$ cat config.mk
export PLATFORM = ihp-sg13g2
export DESIGN_NAME = mist1032isa_arbiter_response_router_flat
export DESIGN_NICKNAME = d
export VERILOG_FILES = /design/src/rtl/mist1032isa_arbiter_response_router_pkg.sv /design/src/rtl/mist1032isa_arbiter_response_router_if.sv /design/src/rtl/mist1032isa_arbiter_response_router_slot.sv /design/src/rtl/mist1032isa_arbiter_response_router.sv /design/src/flat_wrapper.sv
export SDC_FILE = /design/constraint.sdc
export NUM_CORES = 1
export LEC_CHECK = 0
export ABC_AREA = 1
export BUFFER_PORTS_ARGS = -buffer_cell sg13g2_buf_2
export CAP_MARGIN = 25
export CELL_PAD_IN_SITES_DETAIL_PLACEMENT = 0
export CELL_PAD_IN_SITES_GLOBAL_PLACEMENT = 2
export CORE_MARGIN = 20
export CORE_UTILIZATION = 27
export DETAILED_ROUTE_END_ITERATION = 12
export PLACE_DENSITY = 0.85
export SYNTH_ARGS = -nofsm -noshare
export SYNTH_HDL_FRONTEND = slang
export SYNTH_SLANG_ARGS = --single-unit
$ cat constraint.sdc
create_clock -name iCLOCK -period 1.2 [get_ports iCLOCK]
set_input_delay 0.12 -clock iCLOCK [delete_from_list [all_inputs] [get_ports iCLOCK]]
set_output_delay 0.12 -clock iCLOCK [all_outputs]
set_load 0.05 [all_outputs]
$ cat src/rtl/mist1032isa_arbiter_response_router_pkg.sv
// Shared arbiter definitions: requester port tags and the response-slot state encoding.
package mist1032isa_arbiter_pkg;

  localparam logic ARB_PORT0 = 1'b0;
  localparam logic ARB_PORT1 = 1'b1;

  typedef enum logic {
    ST_IDLE = 1'b0,
    ST_HOLD = 1'b1
  } arb_state_e;

endpackage

$ cat src/rtl/mist1032isa_arbiter_response_router_if.sv
// Response-side bus bundle: shared response channel, matching-queue read port, two requester ports.
interface mist1032isa_arbiter_response_router_if #(
  parameter int unsigned DW = 32
);
  logic          resp_valid;
  logic [DW-1:0] resp_data;
  logic          resp_busy;
  logic          q_rd_req;
  logic          q_rd_valid;
  logic          q_rd_flag;
  logic          q_rd_empty;
  logic          port0_valid;
  logic [DW-1:0] port0_data;
  logic          port0_busy;
  logic          port1_valid;
  logic [DW-1:0] port1_data;
  logic          port1_busy;

  modport master (
    input  resp_valid, resp_data, q_rd_valid, q_rd_flag, q_rd_empty, port0_busy, port1_busy,
    output resp_busy, q_rd_req, port0_valid, port0_data, port1_valid, port1_data
  );

  modport slave (
    output resp_valid, resp_data, q_rd_valid, q_rd_flag, q_rd_empty, port0_busy, port1_busy,
    input  resp_busy, q_rd_req, port0_valid, port0_data, port1_valid, port1_data
  );
endinterface

$ cat src/rtl/mist1032isa_arbiter_response_router_slot.sv
// Single-entry response slot: holds payload and destination tag until the destination port takes it.
module mist1032isa_arbiter_response_slot
  import mist1032isa_arbiter_pkg::*;
#(
  parameter int unsigned DW = 32
) (
  input  logic          clk,
  input  logic          rst,
  input  logic          flush,
  input  logic          load,
  input  logic          load_dest,
  input  logic [DW-1:0] load_data,
  input  logic          busy0,
  input  logic          busy1,
  output logic          full,
  output logic          dest,
  output logic [DW-1:0] data,
  output logic          deliver
);

  arb_state_e    state_q, state_d;
  logic [DW-1:0] data_q, data_d;
  logic          dest_q, dest_d;

  always_comb begin
    state_d = state_q;
    data_d  = data_q;
    dest_d  = dest_q;
    deliver = (state_q == ST_HOLD) && !((dest_q == ARB_PORT1) ? busy1 : busy0);
    if (flush) begin
      state_d = ST_IDLE;
    end else begin
      unique case (state_q)
        ST_IDLE: if (load) begin
          state_d = ST_HOLD;
          data_d  = load_data;
          dest_d  = load_dest;
        end
        ST_HOLD: if (deliver) begin
          // Reload on the delivering cycle keeps back-to-back responses bubble-free.
          if (load) begin
            data_d = load_data;
            dest_d = load_dest;
          end else begin
            state_d = ST_IDLE;
          end
        end
        default: state_d = ST_IDLE;
      endcase
    end
  end

  always_ff @(posedge clk or posedge rst) begin
    if (rst) begin
      state_q <= ST_IDLE;
      data_q  <= '0;
      dest_q  <= ARB_PORT0;
    end else begin
      state_q <= state_d;
      data_q  <= data_d;
      dest_q  <= dest_d;
    end
  end

  assign full = (state_q == ST_HOLD);
  assign dest = dest_q;
  assign data = data_q;

endmodule

$ cat src/rtl/mist1032isa_arbiter_response_router.sv
// Routes the shared response stream to the requester tagged in the matching queue.
// Optional debug counters enabled by defining MIST1032ISA_ARBITER_RESP_COUNTER_EN.
module mist1032isa_arbiter_response_router
  import mist1032isa_arbiter_pkg::*;
#(
  parameter int unsigned DW = 32,
  parameter int unsigned CW = 16
) (
  input  logic iCLOCK,
  input  logic iRESET,
  input  logic iFLASH,
  mist1032isa_arbiter_response_router_if.master bus,
`ifdef MIST1032ISA_ARBITER_RESP_COUNTER_EN
  output logic [CW-1:0] oDBG_CNT0,
  output logic [CW-1:0] oDBG_CNT1,
  output logic [CW-1:0] oDBG_ORPHAN_CNT,
`endif
  output logic oERR_ORPHAN
);

  logic          hold;
  logic          dest;
  logic          deliver;
  logic [DW-1:0] slot_data;
  logic          resp_busy;
  logic          accept;
  logic          match;
  logic          orphan_q, orphan_d;

  mist1032isa_arbiter_response_slot #(.DW(DW)) u_slot (
    .clk       (iCLOCK),
    .rst       (iRESET),
    .flush     (iFLASH),
    .load      (match),
    .load_dest (bus.q_rd_flag),
    .load_data (bus.resp_data),
    .busy0     (bus.port0_busy),
    .busy1     (bus.port1_busy),
    .full      (hold),
    .dest      (dest),
    .data      (slot_data),
    .deliver   (deliver)
  );

  always_comb begin
    resp_busy = hold && !deliver && !iFLASH;
    // Reset gating keeps the pop request low while reset is held.
    accept    = bus.resp_valid && !resp_busy && !iFLASH && !iRESET;
    match     = accept && bus.q_rd_valid && !bus.q_rd_empty;
    orphan_d  = accept && !match;
  end

  always_ff @(posedge iCLOCK or posedge iRESET) begin
    if (iRESET) orphan_q <= 1'b0;
    else        orphan_q <= orphan_d;
  end

  assign bus.resp_busy   = resp_busy;
  assign bus.q_rd_req    = match;
  assign bus.port0_valid = hold && (dest == ARB_PORT0) && !iFLASH;
  assign bus.port1_valid = hold && (dest == ARB_PORT1) && !iFLASH;
  assign bus.port0_data  = bus.port0_valid ? slot_data : '0;
  assign bus.port1_data  = bus.port1_valid ? slot_data : '0;
  assign oERR_ORPHAN     = orphan_q;

`ifdef MIST1032ISA_ARBITER_RESP_COUNTER_EN
  logic [CW-1:0] cnt0_q, cnt0_d, cnt1_q, cnt1_d, ocnt_q, ocnt_d;

  always_comb begin
    cnt0_d = cnt0_q;
    cnt1_d = cnt1_q;
    ocnt_d = ocnt_q;
    if (bus.port0_valid && !bus.port0_busy) cnt0_d = cnt0_q + CW'(1);
    if (bus.port1_valid && !bus.port1_busy) cnt1_d = cnt1_q + CW'(1);
    if (orphan_d && (ocnt_q != '1))         ocnt_d = ocnt_q + CW'(1);
  end

  always_ff @(posedge iCLOCK or posedge iRESET) begin
    if (iRESET) begin
      cnt0_q <= '0;
      cnt1_q <= '0;
      ocnt_q <= '0;
    end else begin
      cnt0_q <= cnt0_d;
      cnt1_q <= cnt1_d;
      ocnt_q <= ocnt_d;
    end
  end

  assign oDBG_CNT0       = cnt0_q;
  assign oDBG_CNT1       = cnt1_q;
  assign oDBG_ORPHAN_CNT = ocnt_q;
`endif

endmodule
$ cat src/flat_wrapper.sv
// flat-port wrapper written by rule: the top's interface ports become plain ports
module mist1032isa_arbiter_response_router_flat import mist1032isa_arbiter_pkg::*;
#(
  parameter int unsigned DW = 32,
  parameter int unsigned CW = 16
)
  (iCLOCK, iRESET, iFLASH, oERR_ORPHAN, bus_resp_valid, bus_resp_data, bus_q_rd_valid, bus_q_rd_flag, bus_q_rd_empty, bus_port0_busy, bus_port1_busy, bus_resp_busy, bus_q_rd_req, bus_port0_valid, bus_port0_data, bus_port1_valid, bus_port1_data);
  mist1032isa_arbiter_response_router_if #(.DW(DW)) bus_i ();
  input  logic iCLOCK;
  input  logic iRESET;
  input  logic iFLASH;
  output logic oERR_ORPHAN;
  input wire logic [$bits(bus_i.resp_valid)-1:0] bus_resp_valid;
  input wire logic [$bits(bus_i.resp_data)-1:0] bus_resp_data;
  input wire logic [$bits(bus_i.q_rd_valid)-1:0] bus_q_rd_valid;
  input wire logic [$bits(bus_i.q_rd_flag)-1:0] bus_q_rd_flag;
  input wire logic [$bits(bus_i.q_rd_empty)-1:0] bus_q_rd_empty;
  input wire logic [$bits(bus_i.port0_busy)-1:0] bus_port0_busy;
  input wire logic [$bits(bus_i.port1_busy)-1:0] bus_port1_busy;
  output wire logic [$bits(bus_i.resp_busy)-1:0] bus_resp_busy;
  output wire logic [$bits(bus_i.q_rd_req)-1:0] bus_q_rd_req;
  output wire logic [$bits(bus_i.port0_valid)-1:0] bus_port0_valid;
  output wire logic [$bits(bus_i.port0_data)-1:0] bus_port0_data;
  output wire logic [$bits(bus_i.port1_valid)-1:0] bus_port1_valid;
  output wire logic [$bits(bus_i.port1_data)-1:0] bus_port1_data;
  assign bus_i.resp_valid = bus_resp_valid;
  assign bus_i.resp_data = bus_resp_data;
  assign bus_i.q_rd_valid = bus_q_rd_valid;
  assign bus_i.q_rd_flag = bus_q_rd_flag;
  assign bus_i.q_rd_empty = bus_q_rd_empty;
  assign bus_i.port0_busy = bus_port0_busy;
  assign bus_i.port1_busy = bus_port1_busy;
  assign bus_resp_busy = bus_i.resp_busy;
  assign bus_q_rd_req = bus_i.q_rd_req;
  assign bus_port0_valid = bus_i.port0_valid;
  assign bus_port0_data = bus_i.port0_data;
  assign bus_port1_valid = bus_i.port1_valid;
  assign bus_port1_data = bus_i.port1_data;
  mist1032isa_arbiter_response_router #(.DW(DW), .CW(CW)) u_core (.iCLOCK(iCLOCK), .iRESET(iRESET), .iFLASH(iFLASH), .bus(bus_i), .oERR_ORPHAN(oERR_ORPHAN));
endmodule
# [Word level (Yosys, flattened, before mapping)]
# Cells that the tools add are included.
# W data, S select, Z words.
[classes] n_eq_ne=1 n_mux=13 n_bitwise=3 reduce_logical=21
[op_table] op="$mux W32" count=4
[op_table] op="$pmux W32 S2" count=1
[op_table] op="$logic_and A1 B1 Y1" count=13
[op_table] op="$logic_not A1 Y1" count=7
[op_table] op="$mux W1" count=6
[op_table] op="$pmux W1 S2" count=2
[op_table] op="$not A1 Y1" count=3
[op_table] op="$ne A2 B1 Y1 const B" count=1
[op_table] op="$reduce_and A2 Y1" count=1
[word_totals] ff_bits=35 input_bits=41 out_inout_bits=69 elab_cells=42

# [Depth between registers and ports, before layout]
# Gate-level depths: netlist of run 1.
[logic_depth] ltp_word=16 depth_mapped=8 ltp_nobuf=7

# [By module]
# A second synthesis of run 1 with hierarchy kept.
[unflattened] hier_cells=272 hier_area_um2=3806.6
[by_module_without_submodules] module="mist1032isa_arbiter_response_slot" instances=1 cells_each=153 area_each_um2=2765.1 seq_area_each_um2=1665.6
[by_module_without_submodules] module="mist1032isa_arbiter_response_router" instances=1 cells_each=119 area_each_um2=1041.5 seq_area_each_um2=49.0

# [Least setup slack after synthesis of run 1]
# No wires, ideal clock.
[synth_path] path_kind="reg-to-output" startpoint="reg u_core.u_slot.dest_q, in the netlist u_core.u_slot.dest" endpoint="out bus_port1_data[10]" t_arrival_ns=1.282 t_required_ns=1.080 path_slack_ns=-0.202 stages_incl_launch_ff=6 path_buffers=1 cell_sequence="dfrbpq_1 -> nand2_1 -> nor2_1 -> inv_1 -> buf_1 -> nor2_1"
[synth_between] elab_chain_cells=3
[synth_lines] item="from (decl)" line="mist1032isa_arbiter_response_router_slot.sv:23" text="logic dest_q, dest_d;"
[synth_lines] item="from (signal assigned)" line="mist1032isa_arbiter_response_router_slot.sv:61" text="dest_q <= dest_d;"
[synth_lines] item="$logic_and A1 B1 Y1 (2 in series)" line="mist1032isa_arbiter_response_router.sv:61" text="assign bus.port1_valid = hold && (dest == ARB_PORT1) && !iFLASH;"
[synth_lines] item="named net bus_port1_valid" line="flat_wrapper.sv:24" text="output wire logic [$bits(bus_i.port1_valid)-1:0] bus_port1_valid;"
[synth_lines] item="$mux W32" line="mist1032isa_arbiter_response_router.sv:63" text="assign bus.port1_data = bus.port1_valid ? slot_data : '0;"
[synth_lines] item="to (decl)" line="flat_wrapper.sv:25" text="output wire logic [$bits(bus_i.port1_data)-1:0] bus_port1_data;"
# The timed path passes the listed nets, and every way through them passes these cells.

# [Final worst setup path of run 1]
[layout_path] startpoint="reg u_core.u_slot.dest_q, in the netlist u_core.u_slot.dest" endpoint="out bus_port0_data[26]"
[layout_between] elab_chain_cells=4
[layout_lines] item="$not A1 Y1" line="mist1032isa_arbiter_response_router.sv:60" text="assign bus.port0_valid = hold && (dest == ARB_PORT0) && !iFLASH;"
[layout_lines] item="$logic_and A1 B1 Y1 (2 in series)" line="mist1032isa_arbiter_response_router.sv:60"
[layout_lines] item="$mux W32" line="mist1032isa_arbiter_response_router.sv:62" text="assign bus.port0_data = bus.port0_valid ? slot_data : '0;"
[layout_lines] item="to (decl)" line="flat_wrapper.sv:23" text="output wire logic [$bits(bus_i.port0_data)-1:0] bus_port0_data;"
# No other way between the ends.

==> summary.md, run 1 <==
| Metric | Value |
|---|---|
| Status | `complete, no violations` |
| Post-CTS Setup Inserts | `0` |
| VDD IR max | `7.78 mV` |
| CTS max path bufs | `2` |
| Fin crit period | `1120 ps` |
| Capturing point of the worst reg2reg path | `u_core.u_slot.data[23]$_DFFE_PP0P_` |
| Max Slew Vio Count | `0` |
| Share of layout cells above drive strength 1 | `between 60% and 70%` |
| Final hold vios | `0` |
| Setup TNS | `0 ps` |
| Register bit total from synthesis | `35` |
| Fin util | `roughly 42%` |
| Most common cell after layout, fill and taps aside | `buf_2` |
| Hold path endpoint | `u_core.u_slot.data[17]$_DFFE_PP0P_` |
| CTS Buf Count | `9` |
| CP Data Required Time | `1080 ps` |
| Netlist cell types | `16` |
| Clock latency on the worst-skew pair | `230 ps` |
| Power Density | `534 nW/um^2` |
| Cell Area, Synth | `3680 um^2` |
| Syn avg cell area | `13.7 um^2` |
| NumNets Final | `444` |
| Design Area, Final | `5550 um^2` |
| Hold_sp | `bus_resp_data[17]` |
| Clk slew on worst S/H paths | `40 ps` |
| Cells on worst reg2reg path | `8` |
| CP arrival | `1000 ps` |
| Max-fanout violation count | `0` |
| Vias in the first global route | `2,082` |
| Area after DPL | `4860 um^2` |
| Yosys warnings | `1` |
| CP Class | `register to output port` |
| Detail Placement HPWL | `between 7 and 8 mm` |
| Critical Path Start Type | `register` |
| Port Buffers | `109` |
| Antenna viol nets, final | `0` |
| Clock Sink Count | `35` |
| Core area | `13,200 um^2` |
| Register area share after synthesis | `46.6%` |
| Syn Nets | `310` |
| Routability cong. | `0.556` |
| # diodes | `0` |
| # IOs | `between 100 and 150` |
| Post-Syn Instances | `269` |
| Rel. slew slack | `90.9%` |
| Static Leak | `~520 nW` |
| Global-route wire length before repair | `~14 mm` |
| Peak Freq | `894 MHz` |
| H-tree depth | `3` |
| Worst Tran Pin Value | `approximately 230 ps` |
| Drt initial violations | `50` |
| Final setup violation count | `0` |
| Grt total ovfl | `0` |
| Max Cap Viol | `0` |
| Clk_skew | `roughly 4.7 ps` |
| Number of detailed-route iterations in the first pass | `4` |
| Reg-to-reg startpoint | `u_core.u_slot.dest$_DFFE_PP0P_` |
| DRC Markers | `0` |
| Largest net degree at the start of global routing | `9` |
| Crit Path Max Fanout | `8` |
| R2r setup slk | `220 ps` |
| Hold Path Stages | `3` |
| CP Capture Type | `output port` |
| Root Buffer | `buf_4` |
| Die height | `157 um` |
| P&R area growth vs syn | `51.0%` |
| Wire per inst | `around 23 um` |
| Most frequent cells in the layout | `buf_2, nand2_2, nor2_2` |
| Post-Route WL | `9.48 mm` |
| Tapcell count | `0` |
| CTS tree | `built` |
| FP Rows | `30` |
| Unrepaired setup endpoints after global routing | `true` |
| Worst hold-check path type | `input port to register` |
| GRT Overall Usage | `5.31%` |
| Final period util | `93.2%` |
| Initial antenna violation count | `0` |
| Chip Width | `around 160 um` |
| Initial Util | `27.9%` |
| Vias per inst | `4.62` |
| Die area | `24,500 um^2` |
| Via count | `1,876` |
| FILL cells | `846` |
synth_stat cells (all sizes together):
master  count  share of area [%]
nor2b       3               0.74
dfrbpq     35                 47
o21ai       1               0.25
nor2       70                 14
inv        39                5.9
nor3        2               0.69
nand3       3               0.74
buf        12                4.4
nand2     104                 26
state kept, by name, indices dropped and copies added (netlist names):
register and count:
u_core.u_slot.dest 1, u_core.u_slot.full 1, u_core.oERR_ORPHAN 1, u_core.u_slot.data 32
report_power, final:
| part | switching, mW | total [mW] | internal (mW) |
|---|---|---|---|
| sequential | 0.0748 | 1.96 | 1.88 |
| combinational | 0.270 | 0.434 | 0.164 |
| clock | 0.284 | 0.571 | 0.287 |
what timing repair did:
| item | CTS | global route |
|---|---|---|
| cloned | 0 | 0 |
| hold buffers | 0 | 0 |
| endpoints found under the hold margin | 0 | 0 |
| endpoints found under the setup margin | 63 | 64 |
| pin swaps | 0 | 1 |
| resized for setup | 17 | 82 |
per-layer routing:
layer   wire length, um  part of all wire [%]  GRT usage [%]  vias to the layer above
Metal3             4390                    46           8.82                       10
Metal2             5050                    53           12.9                      795
Metal4               43                  0.45              0                        0
Metal5                0                     0              0                        -
Metal1                -                     -              -                     1071
through the flow:
step | hold WS, ps | worst slack (ps) | power [mW] | instances
4_1_cts | 41.9 | -0.886 | 2.96 | 406
3_5_place_dp | 281 | 145 | 2.38 | 392
3_3_place_gp | 280 | 170 | 2.37 | 392
6_report | 54.9 | 81.3 | 2.96 | 406
2_1_floorplan | 201 | 12.3 | 2.24 | 269
5_1_grt | 26.9 | -33.0 | 3.12 | 406
critical path: stages, from the launching register on:
cell and delay [ps]:
dfrbpq_2 200, inv_2 40, nand2_2 50, nor2_2 90
inv_4 60, buf_4 110, nor2_1 70, buf_4 140
kinds of logic (layout without fill, tap and decap cells):
| group | count (synthesis) | after routing | share of synthesized area [%] |
|---|---|---|---|
| and+or+nand+nor | 182 | 182 | 42.7 |
| AOI/OAI and AO/OA | 1 | 1 | 0.247 |
| buffers and inverters | 51 | 188 | 10.4 |
| DFF | 35 | 35 | 46.6 |
worst max path at each step:
| stage | from | endpoint | slack [ps] |
|---|---|---|---|
| 4_1_cts | u_core.u_slot.dest$_DFFE_PP0P_ | bus_port0_data[14] | -0.9 |
| 3_3_place_gp | u_core.u_slot.dest$_DFFE_PP0P_ | bus_port0_data[28] | 170 |
| 3_5_place_dp | u_core.u_slot.dest$_DFFE_PP0P_ | bus_port0_data[0] | 150 |
| 2_1_floorplan | u_core.u_slot.dest$_DFFE_PP0P_ | bus_port0_data[0] | 10 |
| 6_report | u_core.u_slot.dest$_DFFE_PP0P_ | bus_port0_data[26] | 80 |
| 5_1_grt | u_core.u_slot.dest$_DFFE_PP0P_ | bus_port0_data[20] | -30 |
area by class of cell:
cell class / count / area (um^2) / share of cell area (%)
Clock buffer: 9 / 131 / 2.35
Clock inverter: 5 / 27.2 / 0.490
Inverter: 39 / 229 / 4.12
Multi-Input combinational cell: 183 / 1780 / 32.1
Sequential cell: 35 / 1720 / 31.0
Timing Repair Buffer: 135 / 1670 / 30.0
Note: power is estimated with default switching activity, not from simulation.
==> inputs of run 2 (changes only) <==
--- a/config.mk
+++ b/config.mk
@@ -10,7 +10,6 @@
 export CAP_MARGIN = 25
 export CELL_PAD_IN_SITES_DETAIL_PLACEMENT = 0
 export CELL_PAD_IN_SITES_GLOBAL_PLACEMENT = 2
-export CORE_MARGIN = 20
 export CORE_UTILIZATION = 27
 export DETAILED_ROUTE_END_ITERATION = 12
 export PLACE_DENSITY = 0.85
==> run 2 against run 1 <==
Flip-flop and latch count unchanged. Clock power about the same. Non-clock buffer count up 3. Worst setup slack worse by 12 ps. Cell count increased by 0.74%. Register-to-register slack worse by 80 ps. Die area fell by 6.3%. First-iteration DRC count is 52% higher.
==> summary.md, run 2 (synthesized netlist as in run 1, its figures left out) <==
| Metric | Value |
|---|---|
| Peak Freq | `885 MHz (-1.0%)` |
| Setup TNS | `0 ps (unchanged)` |
| Final period util | `94.2% (+0.99 points)` |
| Largest net degree at the start of global routing | `9 (unchanged)` |
| Unrepaired setup endpoints after global routing | `true` |
| Grt total ovfl | `0 (unchanged)` |
| Max-fanout violation count | `0 (unchanged)` |
| Die area | `23,000 um^2 (-6.3%)` |
| Multi-input gate area | `1810 um^2 (+1.4%)` |
| CP arrival | `1010 ps (about the same)` |
| Share of layout cells above drive strength 1 | `65.5% (+1.5 points)` |
| VDD IR max | `8.05 mV (+3.5%)` |
| Antenna viol nets, final | `0 (unchanged)` |
| Worst hold-check path type | `input port to register` |
| Die height | `152 um (-3.2%)` |
| DRC Markers | `0 (unchanged)` |
| Wire per inst | `23.6 um (+1.2%)` |
| Global-route wire length before repair | `14.1 mm (+0.98%)` |
| Slowest CP cell | `dfrbpq_2` |
| CP Data Required Time | `1080 ps (about the same)` |
| Port Buffers | `109 (unchanged)` |
| Number of detailed-route iterations in the first pass | `4 (unchanged)` |
| Routability cong. | `0.551 (-0.88%)` |
| Clock Sink Count | `35 (unchanged)` |
| Non-Filler Instances | `409 (+0.74%)` |
| FILL cells | `807 (-4.6%)` |
| # diodes | `0 (unchanged)` |
| Chip Width | `152 um (-3.2%)` |
| Placed Cells | `391 (-0.26%)` |
| Post-Route WL | `9.67 mm (+2.0%)` |
| CTS Hold Bufs | `0 (unchanged)` |
| Register Area | `1720 um^2 (unchanged)` |
| Final Total Pwr | `2.98 mW (+0.73%)` |
| Max Slew Vio Count | `0 (unchanged)` |
| Via count | `1,899 (+1.2%)` |
| Drt initial violations | `76 (+52%)` |
| CP Buf/Inv Count | `4 (unchanged)` |
| Rel. slew slack | `90.2% (-0.71 points)` |
| Static Leak | `508 nW (-2.0%)` |
| H-tree depth | `3 (unchanged)` |
| FP Rows | `30 (unchanged)` |
| Max reg flops | `32 (unchanged)` |
| GRT Overall Usage | `5.56% (+0.25 points)` |
| Detail Placement HPWL | `7.58 mm (-2.7%)` |
| Worst Tran Pin Value | `245 ps (+17.9 ps)` |
| Status | `complete, no violations` |
| Crit Path Max Fanout | `5 (-3)` |
| Initial antenna violation count | `0 (unchanged)` |
| Core area | `13,200 um^2 (unchanged)` |
| P&R area growth vs syn | `63.7%` |
| CP Class | `register to output port` |
| Max Cap Viol | `0 (unchanged)` |
| Final hold vios | `0 (unchanged)` |
| Power Density | `496 nW/um^2 (-7.1%)` |
| Initial Util | `27.9% (unchanged)` |
| Fin crit period | `1130 ps (+11.9 ps)` |
| CTS Buf Count | `9 (unchanged)` |
| CTS tree | `built` |
| Clk_skew | `3.66 ps (-1.08 ps)` |
| Vias in the first global route | `2,061 (-1.0%)` |
| CP max stage delay | `200 ps (about the same)` |
| Design Area, Final | `6020 um^2 (+8.4%)` |
| Root Buffer | `buf_4` |
| CTS max path bufs | `2 (unchanged)` |
| NumNets Final | `447 (+0.68%)` |
| Critical Path Start Type | `register` |
| Final setup violation count | `0 (unchanged)` |
| Critical-path cell list | `inv_2, nand2_2, nor2_2, inv_4, buf_2, nor2_1, buf_8` |
| Clock latency on the worst-skew pair | `220 ps (about the same)` |
| # IOs | `110 (unchanged)` |
| CP Capture Type | `output port` |
| Cell family with most CP delay | `buffers and inverters` |
| Area after DPL | `4880 um^2 (+0.41%)` |
| Vias per inst | `4.64 (+0.48%)` |
| Most frequent cells in the layout | `nor2_2, nand2_2, buf_2` |
| Most common cell after layout, fill and taps aside | `nor2_2` |
| Tapcell count | `0 (unchanged)` |
| Clk slew on worst S/H paths | `40 ps (about the same)` |
[run 2: worst paths after layout]
kind                                               startpoint                                  to  slack, ps  cells past startpoint
setup reg to reg               u_core.u_slot.dest$_DFFE_PP0P_   u_core.u_slot.data[2]$_DFFE_PP0P_        140                      8
hold reg to reg            u_core.u_slot.data[29]$_DFFE_PP0P_  u_core.u_slot.data[29]$_DFFE_PP0P_        290                      2
min in group asynchronous                              iRESET  u_core.u_slot.data[12]$_DFFE_PP0P_        160                      2
setup / recovery               u_core.u_slot.dest$_DFFE_PP0P_                  bus_port0_data[13]         70                      7
max in group asynchronous                              iRESET  u_core.u_slot.data[30]$_DFFE_PP0P_        420                      5
hold / removal                              bus_resp_data[18]  u_core.u_slot.data[18]$_DFFE_PP0P_         50                      3
[run 2: per-stage QoR]
stage	hold WS, ps	setup slack [ps]	utilization, %
3_5_place_dp	283	83.4	37.0
5_1_grt	33.2	-32.9	45.7
6_report	54.9	69.5	45.7
3_3_place_gp	282	146	37.0
4_1_cts	45.6	-17.1	40.0
2_1_floorplan	201	12.3	-
[run 2: layout make-up]
| type | count | area share [%] |
|---|---|---|
| timing repair buffer | 138 | 35.1 |
| multi-input combinational | 183 | 30.0 |
| sequential | 35 | 28.6 |
| inverter | 39 | 3.74 |
| clock buffer | 9 | 2.17 |
| clock inverter | 5 | 0.452 |
[run 2: per-layer routing]
layer	GRT usage, %	routed length (um)	part of all wire [%]	vias up
Metal1	-	-	-	1079
Metal2	14.0	5530	57	812
Metal3	8.81	4030	42	8
Metal4	0	112	1.2	0
Metal5	0	0	0	-
[run 2: where the power goes]
group / switching [mW] / internal (mW) / total [mW]
registers: 0.0765 / 1.88 / 1.96
clock network: 0.284 / 0.287 / 0.571
logic: 0.280 / 0.174 / 0.455
total: 0.640 / 2.34 / 2.98
[run 2: repair_timing]
action / CTS / global route
pin swaps: 0 / 4
setup buffers: 1 / 4
endpoints found under the setup margin: 53 / 54
resized for setup: 44 / 109
[run 2: worst min-delay path: stages]
cell and delay (ps):
buf_2 60, nand2_2 30, nand2_2 40
==> inputs of run 3 (changes only) <==
--- a/config.mk
+++ b/config.mk
@@ -11,8 +11,10 @@
 export CELL_PAD_IN_SITES_DETAIL_PLACEMENT = 0
 export CELL_PAD_IN_SITES_GLOBAL_PLACEMENT = 2
 export CORE_UTILIZATION = 27
+export CTS_CLUSTER_SIZE = 5
 export DETAILED_ROUTE_END_ITERATION = 12
 export PLACE_DENSITY = 0.85
+export REMOVE_ABC_BUFFERS = 1
 export SYNTH_ARGS = -nofsm -noshare
 export SYNTH_HDL_FRONTEND = slang
 export SYNTH_SLANG_ARGS = --single-unit
==> run 3 against run 2 <==
Non-clock buffer count grew 11. Clock skew increased by 2.6 ps. Cell area decreased by 2.5%. Critical path type unchanged. Critical endpoint is now bus_port1_data[27]. Highest routed layer unchanged.
==> summary.md, run 3 (synthesized netlist as in run 1, its figures left out) <==
| Metric | Value |
|---|---|
| CTS tree | `built` |
| Worst hold margin | `56.1 ps (+1.18 ps)` |
| GRT Overall Usage | `5.47% (-0.081 points)` |
| P&R area growth vs syn | `59.6%` |
| Peak Freq | `888 MHz (+0.44%)` |
| Worst Tran Pin Value | `227 ps (-18.3 ps)` |
| Setup WS pre-CTS | `80.0 ps (-3.41 ps)` |
| Most common cell after layout, fill and taps aside | `buf_2` |
| R2r setup slk | `140 ps (about the same)` |
| Share of layout cells above drive strength 1 | `57.9% (-7.7 points)` |
| CP Buf/Inv Count | `4 (unchanged)` |
| Chip Width | `152 um (unchanged)` |
| Wl on Metal2 | `5.44 mm (-1.6%)` |
| # IOs | `110 (unchanged)` |
| CP max stage delay | `210 ps (about the same)` |
| Die area | `23,000 um^2 (unchanged)` |
| Unrepaired setup endpoints after global routing | `true` |
| Hold Path Stages | `3 (unchanged)` |
| Antenna viol nets, final | `0 (unchanged)` |
| Grt total ovfl | `0 (unchanged)` |
| Initial antenna violation count | `0 (unchanged)` |
| VDD IR max | `8.13 mV (+0.95%)` |
| Vias in the first global route | `2,035 (-1.3%)` |
| Max Cap Viol | `0 (unchanged)` |
| Final setup violation count | `0 (unchanged)` |
| Max Slew Vio Count | `0 (unchanged)` |
| Cell internal pwr | `2.34 mW (-0.19%)` |
| Status | `complete, no violations` |
| Metal3 WL post-DR | `3.83 mm (-5.0%)` |
| CTS Buf Count | `9 (unchanged)` |
| Final Total Pwr | `2.96 mW (-0.87%)` |
| Vias per inst | `4.52 (-2.6%)` |
| CP Class | `register to output port` |
| Static Leak | `503 nW (-0.92%)` |
| # diodes | `0 (unchanged)` |
| CTS max path bufs | `2 (unchanged)` |
| Critical-path cell list | `nand2_2, nor2_2, inv_2, buf_8, buf_4, nor2_2, buf_8` |
| Hold_sp | `bus_resp_data[0]` |
| Rel. slew slack | `91.0% (+0.73 points)` |
| Post-Route WL | `9.30 mm (-3.8%)` |
| Via count | `1,899 (unchanged)` |
| FILL cells | `846 (+4.8%)` |
| Cells on worst reg2reg path | `8 (unchanged)` |
| Worst hold-check path type | `input port to register` |
| Initial Util | `27.9% (unchanged)` |
| Slowest CP cell | `dfrbpq_2` |
| Cell family with most CP delay | `buffers and inverters` |
| Drt initial violations | `67 (-12%)` |
| CP Capture Type | `output port` |
| Global-route wire length before repair | `14.0 mm (-1.2%)` |
| Clk_skew | `6.23 ps (+2.57 ps)` |
| Port Buffers | `109 (unchanged)` |
| Wire per inst | `22.1 um (-6.3%)` |
| Detail Placement HPWL | `7.50 mm (-0.98%)` |
| NumNets Final | `458 (+2.5%)` |
| Routability cong. | `0.550 (about the same)` |
| Max-fanout violation count | `0 (unchanged)` |
| Final hold vios | `0 (unchanged)` |
| Clock network power share | `19.4% (+0.3 points)` |
| Switching share of total power | `20.9% (-0.54 points)` |
| Sequential share of power | `66.1% (+0.5 points)` |
| Hold path endpoint | `u_core.u_slot.data[0]$_DFFE_PP0P_` |
| Non-Filler Instances | `420 (+2.7%)` |
| Tapcell count | `0 (unchanged)` |
| Final worst-path setup slack | `74.4 ps (+4.93 ps)` |
| H-tree depth | `3 (unchanged)` |
| FP Rows | `30 (unchanged)` |
| Power Density | `504 nW/um^2 (+1.7%)` |
| CP Data Required Time | `1080 ps (about the same)` |
| Die height | `152 um (unchanged)` |
| Largest net degree at the start of global routing | `9 (unchanged)` |
| Core area | `13,200 um^2 (unchanged)` |
| Critical Path Start Type | `register` |
| Comb pwr share | `14.5% (-0.7 points)` |
| Clk slew on worst S/H paths | `40 ps (about the same)` |
| Final period util | `93.8% (-0.41 points)` |
| Clock latency on the worst-skew pair | `230 ps (about the same)` |
| Root Buffer | `buf_4` |
| Most frequent cells in the layout | `buf_2, nand2_2, buf_8` |
| Number of detailed-route iterations in the first pass | `4 (unchanged)` |
| Sw Pwr | `0.619 mW (-3.4%)` |
| Placed Cells | `398 (+1.8%)` |
| CP arrival | `1010 ps (about the same)` |
| Max reg flops | `32 (unchanged)` |
| Crit Path Max Fanout | `7 (+2)` |
| Clock Sink Count | `35 (unchanged)` |
| Capturing point of the worst reg2reg path | `u_core.u_slot.data[10]$_DFFE_PP0P_` |
| Fin crit period | `1130 ps (-4.93 ps)` |
| DRC Markers | `0 (unchanged)` |
| DR WL Metal4 | `32 um (-71%)` |
| Reg-to-reg startpoint | `u_core.u_slot.dest$_DFFE_PP0P_` |
==> run 3: cell types whose count changed in the layout (fill, tap and decap cells not counted), sizes merged <==
cell,change
buf,+11
==> run 3: through the flow <==
stage,util [%],area [um^2],setup TNS [ps]
after CTS,41.5,5470,-251
after global routing,44.5,5870,-102
after detailed placement,36.5,4810,0
final,44.5,5870,0
after floorplan,-,3510,-34680
after global placement,36.5,4810,0
==> run 3: cell type report <==
class	instances	area (um^2)	area share (%)
repair buffers	149	2040	34.8
multi-input cells	183	1730	29.4
flip-flops and latches	35	1720	29.3
inverters	39	225	3.84
clock buffers	9	131	2.23
clock inverters	5	27.2	0.464
==> run 3: what timing repair did <==
action	in CTS	in global routing
setup buffers	4	4
hold buffers	0	0
resized for setup	85	57
pin swaps	1	6
setup endpoints to repair	51	50
==> run 3: worst register-to-register path, stage delays in order (launching register included) <==
cell and delay [ps]:
dfrbpq_2 210, inv_2 40, nand3_1 40, nand2_1 70, nor2_2 90, buf_1 130
buf_1 230, nand2_1 90, nand2_1 50
==> run 3: worst max-delay path by stage <==
stage	start	end	slack, ps	cells past startpoint
3_3_place_gp	u_core.u_slot.dest$_DFFE_PP0P_	bus_port1_data[26]	110	7
2_1_floorplan	u_core.u_slot.dest$_DFFE_PP0P_	bus_port0_data[0]	-460	5
3_5_place_dp	u_core.u_slot.dest$_DFFE_PP0P_	bus_port1_data[3]	80	7
5_1_grt	u_core.u_slot.dest$_DFFE_PP0P_	bus_port1_data[27]	-20	7
6_report	u_core.u_slot.dest$_DFFE_PP0P_	bus_port1_data[27]	70	7
4_1_cts	u_core.u_slot.dest$_DFFE_PP0P_	bus_port0_data[30]	-30	8
==> run 3: power by group through the flow <==
| stage | combinational, mW | clock [mW] | sequential (mW) |
|---|---|---|---|
| after floorplan | 0.260 | 0 | 1.95 |
| after global placement | 0.373 | 0 | 1.97 |
| after detailed placement | 0.384 | 0 | 1.97 |
| after CTS | 0.406 | 0.593 | 1.96 |
| after global routing | 0.482 | 0.643 | 1.98 |
| final | 0.429 | 0.574 | 1.96 |
==> run 3: per-layer routing <==
layer   vias up  global-route usage, %  part of all wire, %
Metal1     1101                      -                    -
Metal2      792                   14.5                   59
Metal3        6                   8.20                   41
Metal4        0                      0                 0.34
Metal5        -                      0                    0
